File: config.mk
export PLATFORM = ihp-sg13g2
export DESIGN_NAME = ahb3lite_rr_master_flat
export DESIGN_NICKNAME = d
export VERILOG_FILES = /design/src/rtl/ahb3lite_pkg.sv /design/src/rtl/ahb3lite_rr_master_if.sv /design/src/rtl/rr_arbiter.sv /design/src/rtl/ahb3lite_rr_master.sv /design/src/flat_wrapper.sv
export SDC_FILE = /design/constraint.sdc
export NUM_CORES = 1
export LEC_CHECK = 0
export BUFFER_PORTS_ARGS = -buffer_cell sg13g2_buf_2
export CAP_MARGIN = 20
export CORE_ASPECT_RATIO = 0.6
export CORE_UTILIZATION = 41
export DETAILED_ROUTE_END_ITERATION = 16
export GPL_ROUTABILITY_DRIVEN = 0
export PLACE_DENSITY = 0.68
export SETUP_SLACK_MARGIN = 0.02
export SYNTH_ARGS = -nofsm -noshare
export SYNTH_HDL_FRONTEND = slang
export SYNTH_SLANG_ARGS = --single-unit
File: constraint.sdc
create_clock -name HCLK -period 3.43 [get_ports HCLK]
set_clock_uncertainty 0.05 [all_clocks]
set_input_delay 0.5145 -clock HCLK [delete_from_list [all_inputs] [get_ports HCLK]]
set_output_delay 0.5145 -clock HCLK [all_outputs]
set_load 0.005 [all_outputs]
File: src/rtl/ahb3lite_pkg.sv
// Shared AHB3-Lite types and constants for the round-robin master.
// Pipeline slot records are sized for up to 32-bit address/data and 8 requesters.
package ahb3lite_pkg;

  typedef enum logic [1:0] {
    HTRANS_IDLE   = 2'b00,
    HTRANS_BUSY   = 2'b01,
    HTRANS_NONSEQ = 2'b10,
    HTRANS_SEQ    = 2'b11
  } htrans_t;

  typedef enum logic [2:0] {
    HSIZE_BYTE  = 3'b000,
    HSIZE_HWORD = 3'b001,
    HSIZE_WORD  = 3'b010
  } hsize_t;

  typedef enum logic {
    ERR_RUN  = 1'b0,
    ERR_HOLD = 1'b1
  } err_state_t;

  localparam logic [2:0] HBURST_SINGLE   = 3'b000;
  localparam logic [3:0] HPROT_DATA_PRIV = 4'b0011;

  localparam int SLOT_ADDR_W = 32;
  localparam int SLOT_DATA_W = 32;
  localparam int SLOT_ID_W   = 3;

  // Address-phase slot: everything needed to (re)issue a transfer.
  typedef struct packed {
    logic                   valid;
    logic [SLOT_ADDR_W-1:0] addr;
    logic                   write;
    logic [2:0]             size;
    logic [SLOT_ID_W-1:0]   id;
    logic [SLOT_DATA_W-1:0] wdata;
  } slot_t;

  // Data-phase slot: only what the data phase and the response need.
  typedef struct packed {
    logic                   valid;
    logic                   write;
    logic [SLOT_ID_W-1:0]   id;
    logic [SLOT_DATA_W-1:0] wdata;
  } dslot_t;

  function automatic int id_width(input int n);
    return (n > 2) ? $clog2(n) : 1;
  endfunction

endpackage

File: src/rtl/ahb3lite_rr_master_if.sv
// Requester-side and AHB-side signal bundle for the round-robin master.
// The master modport is the DUT view; the slave modport is the environment view.
interface ahb3lite_rr_master_if
  import ahb3lite_pkg::*;
#(
  parameter int HADDR_SIZE = 32,
  parameter int HDATA_SIZE = 32,
  parameter int NUM_REQ    = 2
);
  localparam int ID_W = id_width(NUM_REQ);

  logic [NUM_REQ-1:0]                 req_valid;
  logic [NUM_REQ-1:0]                 req_ready;
  logic [NUM_REQ-1:0][HADDR_SIZE-1:0] req_addr;
  logic [NUM_REQ-1:0]                 req_write;
  logic [NUM_REQ-1:0][2:0]            req_size;
  logic [NUM_REQ-1:0][HDATA_SIZE-1:0] req_wdata;

  logic                  rsp_valid;
  logic [ID_W-1:0]       rsp_id;
  logic [HDATA_SIZE-1:0] rsp_rdata;
  logic                  rsp_err;

  logic                  HSEL;
  logic [HADDR_SIZE-1:0] HADDR;
  logic                  HWRITE;
  logic [2:0]            HSIZE;
  logic [2:0]            HBURST;
  logic [3:0]            HPROT;
  htrans_t               HTRANS;
  logic [HDATA_SIZE-1:0] HWDATA;
  logic [HDATA_SIZE-1:0] HRDATA;
  logic                  HREADY;
  logic                  HRESP;

  modport master (
    input  req_valid, req_addr, req_write, req_size, req_wdata,
    output req_ready,
    output rsp_valid, rsp_id, rsp_rdata, rsp_err,
    output HSEL, HADDR, HWRITE, HSIZE, HBURST, HPROT, HTRANS, HWDATA,
    input  HRDATA, HREADY, HRESP
  );

  modport slave (
    output req_valid, req_addr, req_write, req_size, req_wdata,
    input  req_ready,
    input  rsp_valid, rsp_id, rsp_rdata, rsp_err,
    input  HSEL, HADDR, HWRITE, HSIZE, HBURST, HPROT, HTRANS, HWDATA,
    output HRDATA, HREADY, HRESP
  );

endinterface

File: src/rtl/rr_arbiter.sv
// Rotating-priority arbiter: search starts at r_ptr, which moves one past each winner.
// After reset requester 0 has top priority.
module rr_arbiter
  import ahb3lite_pkg::*;
#(
  parameter int NUM_REQ = 2,
  parameter int ID_W    = id_width(NUM_REQ)
) (
  input  logic               clk,
  input  logic               rst,
  input  logic [NUM_REQ-1:0] i_req,
  input  logic               i_en,
  output logic [NUM_REQ-1:0] o_gnt,
  output logic [ID_W-1:0]    o_gnt_idx,
  output logic               o_gnt_valid
);

  logic [ID_W-1:0]               r_ptr;
  logic [NUM_REQ-1:0][ID_W-1:0]  w_cand_idx;
  logic [NUM_REQ-1:0]            w_cand_req;
  logic [ID_W-1:0]               w_pick_idx;
  logic                          w_pick_hit;

  // Candidate gi is the requester gi places after the pointer, modulo NUM_REQ.
  genvar gi;
  for (gi = 0; gi < NUM_REQ; gi++) begin : g_rot
    logic [ID_W:0] w_sum;
    assign w_sum = {1'b0, r_ptr} + (ID_W+1)'(gi);
    assign w_cand_idx[gi] = (w_sum >= (ID_W+1)'(NUM_REQ)) ?
                            ID_W'(w_sum - (ID_W+1)'(NUM_REQ)) : ID_W'(w_sum);
    assign w_cand_req[gi] = i_req[w_cand_idx[gi]];
  end

  always_comb begin
    w_pick_idx = '0;
    w_pick_hit = 1'b0;
    for (int k = NUM_REQ - 1; k >= 0; k--) begin
      if (w_cand_req[k]) begin
        w_pick_idx = w_cand_idx[k];
        w_pick_hit = 1'b1;
      end
    end
  end

  assign o_gnt_valid = i_en & w_pick_hit;
  assign o_gnt_idx   = w_pick_idx;
  assign o_gnt       = o_gnt_valid ? (NUM_REQ'(1) << w_pick_idx) : '0;

  always_ff @(posedge clk or posedge rst) begin
    if (rst) begin
      r_ptr <= '0;
    end else if (o_gnt_valid) begin
      r_ptr <= (w_pick_idx == ID_W'(NUM_REQ - 1)) ? '0 : w_pick_idx + 1'b1;
    end
  end

endmodule

File: src/rtl/ahb3lite_rr_master.sv
// Round-robin AHB3-Lite master: single NONSEQ transfers through a two-slot
// address/data pipeline, with wait states and two-cycle ERROR reissue.
module ahb3lite_rr_master
  import ahb3lite_pkg::*;
#(
  parameter int HADDR_SIZE = 32,
  parameter int HDATA_SIZE = 32,
  parameter int NUM_REQ    = 2
) (
  input  logic HCLK,
  input  logic HRESET,
  ahb3lite_rr_master_if.master bus
);

  localparam int ID_W = id_width(NUM_REQ);

  slot_t                 r_a;
  dslot_t                r_d;
  err_state_t            r_err_state;
  err_state_t            w_err_state_next;
  logic                  r_rsp_valid;
  logic                  r_rsp_err;
  logic [ID_W-1:0]       r_rsp_id;
  logic [HDATA_SIZE-1:0] r_rsp_rdata;

  logic                  w_a_present;
  logic                  w_a_free;
  logic [NUM_REQ-1:0]    w_gnt;
  logic [ID_W-1:0]       w_gnt_idx;
  logic                  w_gnt_valid;
  slot_t                 w_req_slot;
  logic                  w_d_done;

  // An error-held slot stays loaded but is hidden from the bus for one cycle.
  assign w_a_present = r_a.valid && (r_err_state == ERR_RUN);
  assign w_a_free    = !r_a.valid || (w_a_present && bus.HREADY);
  assign w_d_done    = r_d.valid && bus.HREADY;

  rr_arbiter #(
    .NUM_REQ (NUM_REQ),
    .ID_W    (ID_W)
  ) u_arb (
    .clk         (HCLK),
    .rst         (HRESET),
    .i_req       (bus.req_valid),
    .i_en        (w_a_free),
    .o_gnt       (w_gnt),
    .o_gnt_idx   (w_gnt_idx),
    .o_gnt_valid (w_gnt_valid)
  );

  always_comb begin
    w_req_slot       = '0;
    w_req_slot.valid = 1'b1;
    w_req_slot.addr  = SLOT_ADDR_W'(bus.req_addr[w_gnt_idx]);
    w_req_slot.write = bus.req_write[w_gnt_idx];
    w_req_slot.size  = bus.req_size[w_gnt_idx];
    w_req_slot.id    = SLOT_ID_W'(w_gnt_idx);
    w_req_slot.wdata = SLOT_DATA_W'(bus.req_wdata[w_gnt_idx]);
  end

  // Error FSM: first ERROR cycle (HREADY low) arms the hold, the completing cycle drops it.
  always_ff @(posedge HCLK or posedge HRESET) begin
    if (HRESET) begin
      r_err_state <= ERR_RUN;
    end else begin
      r_err_state <= w_err_state_next;
    end
  end

  always_comb begin
    w_err_state_next = r_err_state;
    case (r_err_state)
      ERR_RUN: begin
        if (r_d.valid && bus.HRESP && !bus.HREADY) begin
          w_err_state_next = ERR_HOLD;
        end
      end
      ERR_HOLD: begin
        if (bus.HREADY) begin
          w_err_state_next = ERR_RUN;
        end
      end
      default: w_err_state_next = ERR_RUN;
    endcase
  end

  always_ff @(posedge HCLK or posedge HRESET) begin
    if (HRESET) begin
      r_a         <= '0;
      r_d         <= '0;
      r_rsp_valid <= 1'b0;
      r_rsp_err   <= 1'b0;
      r_rsp_id    <= '0;
      r_rsp_rdata <= '0;
    end else begin
      if (w_a_free) begin
        if (w_gnt_valid) begin
          r_a <= w_req_slot;
        end else begin
          r_a.valid <= 1'b0;
        end
      end

      if (bus.HREADY) begin
        if (w_a_present) begin
          r_d.valid <= 1'b1;
          r_d.write <= r_a.write;
          r_d.id    <= r_a.id;
          r_d.wdata <= r_a.wdata;
        end else begin
          r_d.valid <= 1'b0;
        end
      end

      r_rsp_valid <= w_d_done;
      if (w_d_done) begin
        r_rsp_id    <= ID_W'(r_d.id);
        r_rsp_err   <= bus.HRESP;
        r_rsp_rdata <= (r_d.write || bus.HRESP) ? '0 : bus.HRDATA;
      end else begin
        r_rsp_err   <= 1'b0;
      end
    end
  end

  assign bus.HSEL      = w_a_present;
  assign bus.HTRANS    = w_a_present ? HTRANS_NONSEQ : HTRANS_IDLE;
  assign bus.HADDR     = HADDR_SIZE'(r_a.addr);
  assign bus.HWRITE    = r_a.write;
  assign bus.HSIZE     = r_a.size;
  assign bus.HBURST    = HBURST_SINGLE;
  assign bus.HPROT     = HPROT_DATA_PRIV;
  assign bus.HWDATA    = r_d.valid ? HDATA_SIZE'(r_d.wdata) : '0;

  assign bus.req_ready = w_gnt;
  assign bus.rsp_valid = r_rsp_valid;
  assign bus.rsp_id    = r_rsp_id;
  assign bus.rsp_rdata = r_rsp_rdata;
  assign bus.rsp_err   = r_rsp_err;

endmodule

File: src/flat_wrapper.sv
// flat-port wrapper written by rule: the top's interface ports become plain ports
module ahb3lite_rr_master_flat import ahb3lite_pkg::*;
#(
  parameter int HADDR_SIZE = 32,
  parameter int HDATA_SIZE = 32,
  parameter int NUM_REQ    = 2
)
  (HCLK, HRESET, bus_req_valid, bus_req_addr, bus_req_write, bus_req_size, bus_req_wdata, bus_req_ready, bus_rsp_valid, bus_rsp_id, bus_rsp_rdata, bus_rsp_err, bus_HSEL, bus_HADDR, bus_HWRITE, bus_HSIZE, bus_HBURST, bus_HPROT, bus_HTRANS, bus_HWDATA, bus_HRDATA, bus_HREADY, bus_HRESP);
  ahb3lite_rr_master_if #(.HADDR_SIZE(HADDR_SIZE), .HDATA_SIZE(HDATA_SIZE), .NUM_REQ(NUM_REQ)) bus_i ();
  input  logic HCLK;
  input  logic HRESET;
  input wire logic [$bits(bus_i.req_valid)-1:0] bus_req_valid;
  input wire logic [$bits(bus_i.req_addr)-1:0] bus_req_addr;
  input wire logic [$bits(bus_i.req_write)-1:0] bus_req_write;
  input wire logic [$bits(bus_i.req_size)-1:0] bus_req_size;
  input wire logic [$bits(bus_i.req_wdata)-1:0] bus_req_wdata;
  output wire logic [$bits(bus_i.req_ready)-1:0] bus_req_ready;
  output wire logic [$bits(bus_i.rsp_valid)-1:0] bus_rsp_valid;
  output wire logic [$bits(bus_i.rsp_id)-1:0] bus_rsp_id;
  output wire logic [$bits(bus_i.rsp_rdata)-1:0] bus_rsp_rdata;
  output wire logic [$bits(bus_i.rsp_err)-1:0] bus_rsp_err;
  output wire logic [$bits(bus_i.HSEL)-1:0] bus_HSEL;
  output wire logic [$bits(bus_i.HADDR)-1:0] bus_HADDR;
  output wire logic [$bits(bus_i.HWRITE)-1:0] bus_HWRITE;
  output wire logic [$bits(bus_i.HSIZE)-1:0] bus_HSIZE;
  output wire logic [$bits(bus_i.HBURST)-1:0] bus_HBURST;
  output wire logic [$bits(bus_i.HPROT)-1:0] bus_HPROT;
  output wire logic [$bits(bus_i.HTRANS)-1:0] bus_HTRANS;
  output wire logic [$bits(bus_i.HWDATA)-1:0] bus_HWDATA;
  input wire logic [$bits(bus_i.HRDATA)-1:0] bus_HRDATA;
  input wire logic [$bits(bus_i.HREADY)-1:0] bus_HREADY;
  input wire logic [$bits(bus_i.HRESP)-1:0] bus_HRESP;
  assign bus_i.req_valid = bus_req_valid;
  assign bus_i.req_addr = bus_req_addr;
  assign bus_i.req_write = bus_req_write;
  assign bus_i.req_size = bus_req_size;
  assign bus_i.req_wdata = bus_req_wdata;
  assign bus_req_ready = bus_i.req_ready;
  assign bus_rsp_valid = bus_i.rsp_valid;
  assign bus_rsp_id = bus_i.rsp_id;
  assign bus_rsp_rdata = bus_i.rsp_rdata;
  assign bus_rsp_err = bus_i.rsp_err;
  assign bus_HSEL = bus_i.HSEL;
  assign bus_HADDR = bus_i.HADDR;
  assign bus_HWRITE = bus_i.HWRITE;
  assign bus_HSIZE = bus_i.HSIZE;
  assign bus_HBURST = bus_i.HBURST;
  assign bus_HPROT = bus_i.HPROT;
  assign bus_HTRANS = bus_i.HTRANS;
  assign bus_HWDATA = bus_i.HWDATA;
  assign bus_i.HRDATA = bus_HRDATA;
  assign bus_i.HREADY = bus_HREADY;
  assign bus_i.HRESP = bus_HRESP;
  ahb3lite_rr_master #(.HADDR_SIZE(HADDR_SIZE), .HDATA_SIZE(HDATA_SIZE), .NUM_REQ(NUM_REQ)) u_core (.HCLK(HCLK), .HRESET(HRESET), .bus(bus_i));
endmodule
==> impl_metrics.yaml, run 1 <==
status:
  status: "finished, violations left"
  violations: "fanout limit"
die:
  die_h_um: 168
  pin_count: 289
  die-area_mm2: 0.0433
  start_util_pct: 42.6
  rows: 34
  n_tap_cell: 0
  core_mm2: 0.0285
  die_w_um: 257
placed_design:
  io_buffers: 280
  placed_cell_area_mm2: 0.0144
  hpwl_mm: 24.2
  preCtsSetupSlack_ns: 1.47
  placed_cells: 986
clock_tree:
  cts_hold_buf: 0
  ctsResizeCount: 0
  cts_setup_buffers: 0
  clkTransAtPathRegs_ns: 0.02
  clockBufferDepth: 3
  numCtsBuffers: 49
  cts_tree: "done"
  cts.sinks: 142
  cts-root-buf: "buf_8"
  cts-htree-levels: 5
  clock_latency_ns: 0.36
worst_setup_path:
  path_class: "reg2out"
  cp-start-kind: "flop"
  crit_path_end_kind: "output pin"
  arrival_ns: 1.33
  path_buf_inv: 4
  crit_path_max_fanout: 8
  crit_family: "buffers and inverters"
  required_ns: 2.87
  cp_common_cell: "buf_1"
  path_cells: "buf_1 -> buf_1 -> buf_1 -> and2_1 -> buf_2"
  crit_slowest_cell: "dfrbpq_1"
  critical_path.max_stage_delay_ns: 0.19
detailed_routing:
  wl_metal2_mm: 15.8
  route.metal3.wl_mm: 13.4
  first_pass_iters: 4
  drc: 0
  wl_per_cell_um: 28.2
  route.metal4.wl_um: 352
  vias: 5826
  first_iter_violations: 268
  vias_per_cell: 5.55
  ant_nets: 0
  drt_wl_total_mm: 29.6
pwr:
  peakVddDrop_mv: 2.68
  p_total_mw: 5.41
  power.share.sequential_pct: 50.4
  p_int_mw: 4.36
  power_density_mw_per_mm2: 338
  clkPwrFrac_pct: 36.5
  p_sw_share_pct: 19.4
  leakage_nw: 893
  p_comb_share_pct: 13.1
  switchingPower_mw: 1.05
global_route:
  grt_usage_pct: 8.79
  grt_pass1_vias: 6374
  grt_max_degree: 17
  antenna_found_initial: 0
  grt_pass1_wl_mm: 43.9
  grt_overflow: 0
timing:
  hold-worst-slack_ns: 0.230
  worst_pin_slew_ns: 0.301
  drv_fanout: 1
  setup_viol: 0
  tns_ns: 0
  slew_headroom_pct: 88.0
  slew_violations: 0
  fin_crit_sh_pct: 55.3
  max_freq_ghz: 0.527
  finalHoldViolCount: 0
  min_period_ns: 1.90
  finalWorstSetupSlack_ns: 1.53
  grt_setup_unrepaired: "false"
cells_and_area:
  fin_nets: 1211
  final_area_mm2: 0.0160
  fin_util_pct: 56.2
  drive_gt1_share_pct: 31.6
  fillCellCount: 1592
  fin_cells: 1049
  antennaDiodeCount: 0
  multi_input_area_mm2: 0.00362
  area_delta_synth_final_pct: 31.9
  register_area_mm2: 0.00696
yosys:
  ys_ff_latch: 142
  synthCells: 706
  yosysWarnings: 1
  syn_avg_cell_area_um2: 17.2
  synth_cell_types: 22
  netlist_area_mm2: 0.0121
  ys_seq_area_share_pct: 57.3
hold_path:
  hp-class: "reg2reg"
run:
  maxCapViolations: 0
[registers in the layout (all words and copies together) (netlist names)]
signal,cells
u_core.bus.rsp_id,1
u_core.r_err_state,1
u_core.u_arb.r_ptr,1
u_core.bus.HWRITE,1
u_core.bus.rsp_valid,1
u_core.bus.rsp_err,1
u_core.r_a,34
u_core.bus.rsp_rdata,32
u_core.r_d,35
u_core.bus.HADDR,32
u_core.bus.HSIZE,3
[kinds of logic (layout without fill, tap and decap cells)]
family                 count (synthesis)  count (layout)  synth area share [%]
AO/OA/AOI/OAI                        208             208                  17.1
AND/OR/NAND/NOR                      145             145                  12.4
buffers and inverters                207             544                  12.8
multiplexers                           2               2                 0.299
flip-flops                           142             142                  57.3
other                                  2               8                 0.120
[routing by layer]
metal   global-route usage, %  vias up  share of wire (%)
Metal1                      -     3117                  -
Metal2                   20.8     2644                 54
Metal3                   14.9       65                 45
Metal4                      0        0                1.2
Metal5                      0        -                  0
[power groups by stage]
| stage | registers (mW) | clock network (mW) | logic (mW) |
|---|---|---|---|
| 4_1_cts | 2.73 | 2.00 | 0.720 |
| 5_1_grt | 2.76 | 2.08 | 0.796 |
| 3_3_place_gp | 2.74 | 0 | 0.707 |
| 3_5_place_dp | 2.75 | 0 | 0.717 |
| 6_report | 2.73 | 1.98 | 0.707 |
| 2_1_floorplan | 2.73 | 0 | 0.417 |
[synthesized netlist by cell type]
| cell type | n | share of area (%) |
|---|---|---|
| buf_8 | 8 | 1.6 |
| nand2b_1 | 1 | 0.075 |
| buf_4 | 12 | 1.4 |
| buf_2 | 15 | 1.1 |
| mux2_1 | 2 | 0.30 |
| a21oi_1 | 1 | 0.075 |
| nor2_1 | 2 | 0.12 |
| a221oi_1 | 1 | 0.12 |
| tiehi | 1 | 0.060 |
| buf_1 | 68 | 4.1 |
| and2_1 | 33 | 2.5 |
| nor2b_1 | 2 | 0.15 |
| nand2_1 | 37 | 2.2 |
| nor3_2 | 1 | 0.13 |
| a22oi_1 | 100 | 8.9 |
| nand3b_1 | 68 | 7.1 |
| dfrbpq_1 | 142 | 57 |
| inv_1 | 104 | 4.7 |
| nand2_2 | 1 | 0.090 |
| o21ai_1 | 104 | 7.8 |
| tielo | 1 | 0.060 |
| a21o_1 | 2 | 0.21 |
[final timing paths]
kind                                    startpoint              to  slack, ns  cells after the start
min in group asynchronous                   HRESET  u_core.r_d[24]       0.58                      3
worst min-delay path                 u_core.r_d[6]   u_core.r_d[6]       0.23                      2
max in group asynchronous                   HRESET  u_core.r_a[30]       1.99                      6
worst min register to register       u_core.r_d[6]   u_core.r_d[6]       0.23                      2
worst max register to register  u_core.r_err_state  u_core.r_a[22]       1.85                      8
worst max-delay path                u_core.r_d[36]  bus_HWDATA[28]       1.53                      5
[cells in the final DEF (no fill, tap or decap), types with 2 or more instances in the layout]
| master | synthesis | final |
|---|---|---|
| a21o_1 | 2 | 2 |
| a22oi_1 | 100 | 100 |
| and2_1 | 33 | 33 |
| buf_1 | 68 | 97 |
| buf_16 | 0 | 16 |
| buf_2 | 15 | 280 |
| buf_8 | 8 | 33 |
| dfrbpq_1 | 142 | 142 |
| inv_1 | 104 | 118 |
| mux2_1 | 2 | 2 |
| nand2_1 | 37 | 37 |
| nand3b_1 | 68 | 68 |
| nor2_1 | 2 | 2 |
| nor2b_1 | 2 | 2 |
| o21ai_1 | 104 | 104 |
| tiehi | 1 | 2 |
| tielo | 1 | 6 |
[tightest hold or removal path: stages (launching register included)]
cell and delay [ns]:
dfrbpq_1 0.17, nand2_1 0.03, o21ai_1 0.04
[final cells by class]
class / count / area share [%]
clock buffer: 49 / 9.39
clock inverter: 14 / 0.476
multi-input combinational: 355 / 22.6
inverter: 104 / 3.53
tie: 8 / 0.362
timing repair buffer: 377 / 20.2
sequential: 142 / 43.4
No activity file was read; power rests on OpenSTA's default activity.
==> run 2: changes to the inputs <==
Settings changed: PLACE_DENSITY 0.68 to 0.71.
Clock period 3.43 ns to 1.7 ns, I/O delays scaled along.
==> impl_metrics.yaml, run 2 (synthesized netlist as in run 1, its figures left out) <==
status:
  status: "finished, violations left"
  violations: "fanout limit"
clock_tree:
  clkTransAtPathRegs_ns: 0.02
  cts-htree-levels: 5
  cts-root-buf: "buf_8"
  clock_latency_ns: 0.36
  cts.sinks: 142
  cts_tree: "done"
  clockBufferDepth: 3
  numCtsBuffers: 49
  cts_setup_buffers: 0
placed_design:
  placed_cell_area_mm2: 0.0147
  io_buffers: 280
  hpwl_mm: 24.8
timing:
  finalHoldViolCount: 0
  slew_headroom_pct: 86.2
  grt_setup_unrepaired: "false"
  worst_pin_slew_ns: 0.345
  max_freq_ghz: 0.646
  min_period_ns: 1.55
  hold-worst-slack_ns: 0.0239
  fin_crit_sh_pct: 91.0
  setup_viol: 0
  drv_fanout: 1
  slew_violations: 0
  tns_ns: 0
detailed_routing:
  highest_layer: "Metal4"
  drt_wl_total_mm: 30.5
  vias_per_cell: 5.62
  route.metal4.wl_um: 556
  first_iter_violations: 232
  wl_metal2_mm: 16.3
  ant_nets: 0
  drc: 0
  wl_per_cell_um: 28.3
  route.metal3.wl_mm: 13.6
  first_pass_iters: 4
  vias: 6043
cells_and_area:
  antennaDiodeCount: 0
  multi_input_area_mm2: 0.00362
  area_delta_synth_final_pct: 34.3
  largest_reg_flops: 35
  register_area_mm2: 0.00696
  fillCellCount: 1562
  top_regs: "u_core.r_d x35, u_core.r_a x34"
  final_area_mm2: 0.0163
  final_cell_mix: "buf_2, dfrbpq_1, inv_1"
  drive_gt1_share_pct: 32.2
  layout_commonest_cell: "buf_2"
  fin_nets: 1238
  regMostFlops: "u_core.r_d"
run:
  maxCapViolations: 0
worst_setup_path:
  crit_path_end_kind: "output pin"
  path_cells: "dlygate4sd3_1 -> buf_2 -> nand2b_1 -> nand2_1 -> nor2b_1 -> buf_2"
  arrival_ns: 1.24
  path_class: "in2out"
  required_ns: 1.39
  critical_path.max_stage_delay_ns: 0.36
  cp-start-kind: "primary input"
  crit_family: "buffers and inverters"
  crit_path_max_fanout: 7
  cp_common_cell: "buf_2"
  path_buf_inv: 3
  crit_slowest_cell: "dlygate4sd3_1"
die:
  die_w_um: 257
  pin_count: 289
  rows: 34
  die-area_mm2: 0.0433
  n_tap_cell: 0
  core_mm2: 0.0285
  die_h_um: 168
  start_util_pct: 42.6
global_route:
  grt_usage_pct: 8.98
  grt_max_degree: 17
  grt_pass1_vias: 6373
  grt_overflow: 0
  grt_pass1_wl_mm: 45.1
  antenna_found_initial: 0
pwr:
  clkPwrFrac_pct: 36.4
  switchingPower_mw: 2.16
  peakVddDrop_mv: 10.3
  p_comb_share_pct: 13.5
  power_density_mw_per_mm2: 674
  p_sw_share_pct: 19.6
  p_int_mw: 8.84
  power.share.sequential_pct: 50.1
  leakage_nw: 880
hold_path:
  hp-class: "in2reg"
[run 2: cell types whose count changed in the layout (fill, tap and decap cells not counted)]
cell	before	now
dlygate4sd3_1	0	4
buf_1	97	105
buf_4	0	3
buf_8	33	34
inv_4	0	1
buf_2	280	291
inv_1	118	117
[run 2: routing by layer]
| metal | GRT usage [%] | up-vias |
|---|---|---|
| Metal1 | - | 3178 |
| Metal3 | 14.9 | 78 |
| Metal4 | 0.261 | 0 |
| Metal5 | 0 | - |
| Metal2 | 21.4 | 2787 |
[run 2: path summary, 6_finish.rpt]
check / from / to / slack [ns] / cells after the start
worst max-delay path: bus_HREADY / bus_req_ready[1] / 0.15 / 6
worst min-delay path: bus_HRDATA[4] / u_core.bus.rsp_rdata[4] / 0.02 / 3
worst max register to register: u_core.r_err_state / u_core.bus.HADDR[16] / 0.39 / 6
worst min register to register: u_core.r_d[21] / u_core.r_d[21] / 0.23 / 2
max in group asynchronous: HRESET / u_core.bus.HADDR[9] / 1.02 / 4
min in group asynchronous: HRESET / u_core.bus.rsp_rdata[31] / 0.09 / 2
[run 2: power groups by stage]
stage | logic (mW) | clock network [mW] | registers (mW)
final | 1.48 | 4.00 | 5.51
after global routing | 1.65 | 4.21 | 5.56
after CTS | 1.50 | 4.04 | 5.52
after detailed placement | 1.49 | 0 | 5.54
after global placement | 1.46 | 0 | 5.53
after floorplan | 0.841 | 0 | 5.48
[run 2: area by class of cell]
type,instances,area share [%]
clock buffers,49,9.22
clock inverters,14,0.467
inverters,104,3.50
multi-input cells,355,22.2
flip-flops and latches,142,42.6
tie cells,8,0.356
repair buffers,404,21.7
[run 2: through the flow]
stage | power [mW] | std cells | worst slack [ns] | utilization (%)
2_1_floorplan | 6.32 | 712 | 0.569 | -
5_1_grt | 11.4 | 1076 | 0.0518 | 57.3
6_report | 11.0 | 1076 | 0.152 | 57.3
3_5_place_dp | 7.03 | 1009 | 0.270 | 51.5
3_3_place_gp | 6.99 | 1009 | 0.341 | 51.5
4_1_cts | 11.1 | 1074 | 0.0840 | 57.1
[run 2: worst register-to-register path: stages (launching register included)]
cell	delay, ns
dfrbpq_1	0.19
nand2b_1	0.10
nand2_1	0.17
o21ai_1	0.16
buf_2	0.19
buf_1	0.20
a22oi_1	0.11
[run 2: repair_timing]
| item | in CTS | in global routing |
|---|---|---|
| setup endpoints to repair | 0 | 8 |
| hold buffers | 2 | 2 |
| hold endpoints to repair | 2 | 2 |
| gates resized for setup | 0 | 1 |
==> run 3: changes to the inputs <==
Settings changed: CELL_PAD_IN_SITES_DETAIL_PLACEMENT from default to 1, CELL_PAD_IN_SITES_GLOBAL_PLACEMENT from default to 2, CORE_UTILIZATION 41 to 28, PLACE_DENSITY 0.71 to 0.76.
==> impl_metrics.yaml, run 3 (synthesized netlist as in run 1, its figures left out) <==
status:
  status: "finished, violations left"
  violations: "fanout limit"
timing:
  tns_ns: 0
  drv_fanout: 1
  slew_violations: 0
  max_freq_ghz: 0.655
  setup_viol: 0
  finalHoldViolCount: 0
  fin_crit_sh_pct: 89.8
  grt_setup_unrepaired: "false"
  worst_pin_slew_ns: 0.348
  min_period_ns: 1.53
  slew_headroom_pct: 86.1
worst_setup_path:
  rr_endpoint: "u_core.bus.HADDR[2]"
  cp-startpoint: "u_core.r_d[36]"
  rrSetupSlack_ns: 0.43
  arrival_ns: 1.22
  r2r_start: "u_core.u_arb.r_ptr"
  path_class: "reg2out"
  cp-start-kind: "flop"
  crit_path_end_kind: "output pin"
  r2r_cells: 6
  setup.worst_path.end: "bus_HWDATA[28]"
  crit_path_max_fanout: 7
  required_ns: 1.39
die:
  pin_count: 289
  start_util_pct: 28.5
  core_mm2: 0.0426
  die_w_um: 304
  die_h_um: 196
  die-area_mm2: 0.0597
  n_tap_cell: 0
  rows: 42
run:
  maxCapViolations: 0
cells_and_area:
  antennaDiodeCount: 0
  regMostFlops: "u_core.r_d"
  area_delta_synth_final_pct: 37.0
  fin_nets: 1255
  fin_util_pct: 39.1
  layout_commonest_cell: "buf_2"
  drive_gt1_share_pct: 31.9
  largest_reg_flops: 35
  final_cell_mix: "buf_2, dfrbpq_1, inv_1"
  fillCellCount: 2972
  top_regs: "u_core.r_d x35, u_core.r_a x34"
detailed_routing:
  vias_per_cell: 5.52
  vias: 6035
  drc: 0
  drt_wl_total_mm: 34.3
  first_pass_iters: 4
  first_iter_violations: 154
  wl_per_cell_um: 31.4
  ant_nets: 0
pwr:
  peakVddDrop_mv: 20.6
  leakage_nw: 1660
  p_total_mw: 11.1
  power_density_mw_per_mm2: 665
clock_tree:
  clock_latency_ns: 0.37
  numCtsBuffers: 49
  cts-root-buf: "buf_8"
  cts.sinks: 142
  clockBufferDepth: 3
  cts_tree: "done"
  cts-htree-levels: 5
  clkTransAtPathRegs_ns: 0.03
placed_design:
  io_buffers: 280
  hpwl_mm: 27.8
global_route:
  antenna_found_initial: 0
  grt_pass1_vias: 6771
  grt_overflow: 0
  grt_pass1_wl_mm: 50.5
  grt_max_degree: 17
  grt_usage_pct: 7.43
hold_path:
  hp-class: "in2reg"
-- run 3: cell types whose count changed in the layout (fill, tap and decap cells not counted), sizes merged --
cell and change:
dlygate4sd3 +20, buf -3
-- run 3: final cells by class --
class                           instances  area [um2]  share of cell area, %
Sequential cell                       142        6960                   41.8
Timing Repair Buffer                  421        3850                   23.2
Multi-Input combinational cell        355        3620                   21.7
Clock buffer                           49        1500                   9.04
Inverter                              104         572                   3.44
Clock inverter                         14        76.2                  0.458
Tie cell                                8        58.1                  0.349
-- run 3: worst min path at each step --
stage,from,endpoint,slack (ns),cells past startpoint
3_3_place_gp,u_core.r_d[17],u_core.r_d[17],0.22,2
5_1_grt,bus_HRDATA[19],u_core.bus.rsp_rdata[19],0.005,3
4_1_cts,bus_HRDATA[4],u_core.bus.rsp_rdata[4],0.001,3
2_1_floorplan,u_core.bus.HADDR[12],u_core.bus.HADDR[12],0.21,2
6_report,bus_HRDATA[4],u_core.bus.rsp_rdata[4],0.02,3
3_5_place_dp,u_core.r_d[9],u_core.r_d[9],0.23,2
-- run 3: worst max-delay path, stage by stage, from the launching register on --
cell and delay (ns):
dfrbpq_1 0.24, buf_1 0.18, buf_1 0.19, and2_1 0.15
buf_2 0.09
-- run 3: where the power goes --
group | switching (mW) | total (mW) | internal, mW
clock | 1.21 | 4.02 | 2.81
sequential | 0.202 | 5.52 | 5.32
combinational | 0.789 | 1.52 | 0.735
-- run 3: per-layer routing --
| layer | up-vias | track usage, % | wire length [um] |
|---|---|---|---|
| Metal2 | 2792 | 17.3 | 18300 |
| Metal1 | 3221 | - | - |
| Metal4 | 0 | 0 | 113 |
| Metal5 | - | 0 | 0 |
| Metal3 | 22 | 12.8 | 15900 |
-- run 3: through the flow --
step,instances,cell area (um2),hold WS (ns),worst slack [ns]
after floorplan,712,12200,0.211,0.569
after global placement,1006,14700,0.221,0.308
after detailed placement,1006,14700,0.227,0.241
after CTS,1093,16600,0.000969,0.0376
after global routing,1093,16600,0.00469,0.0264
final,1093,16600,0.0248,0.174
-- run 3: timing repair --
item,CTS,global route
hold buffers,24,0
hold endpoints to repair,24,0
setup endpoints to repair,7,7
setup buffers,0,0
resized for setup,1,2
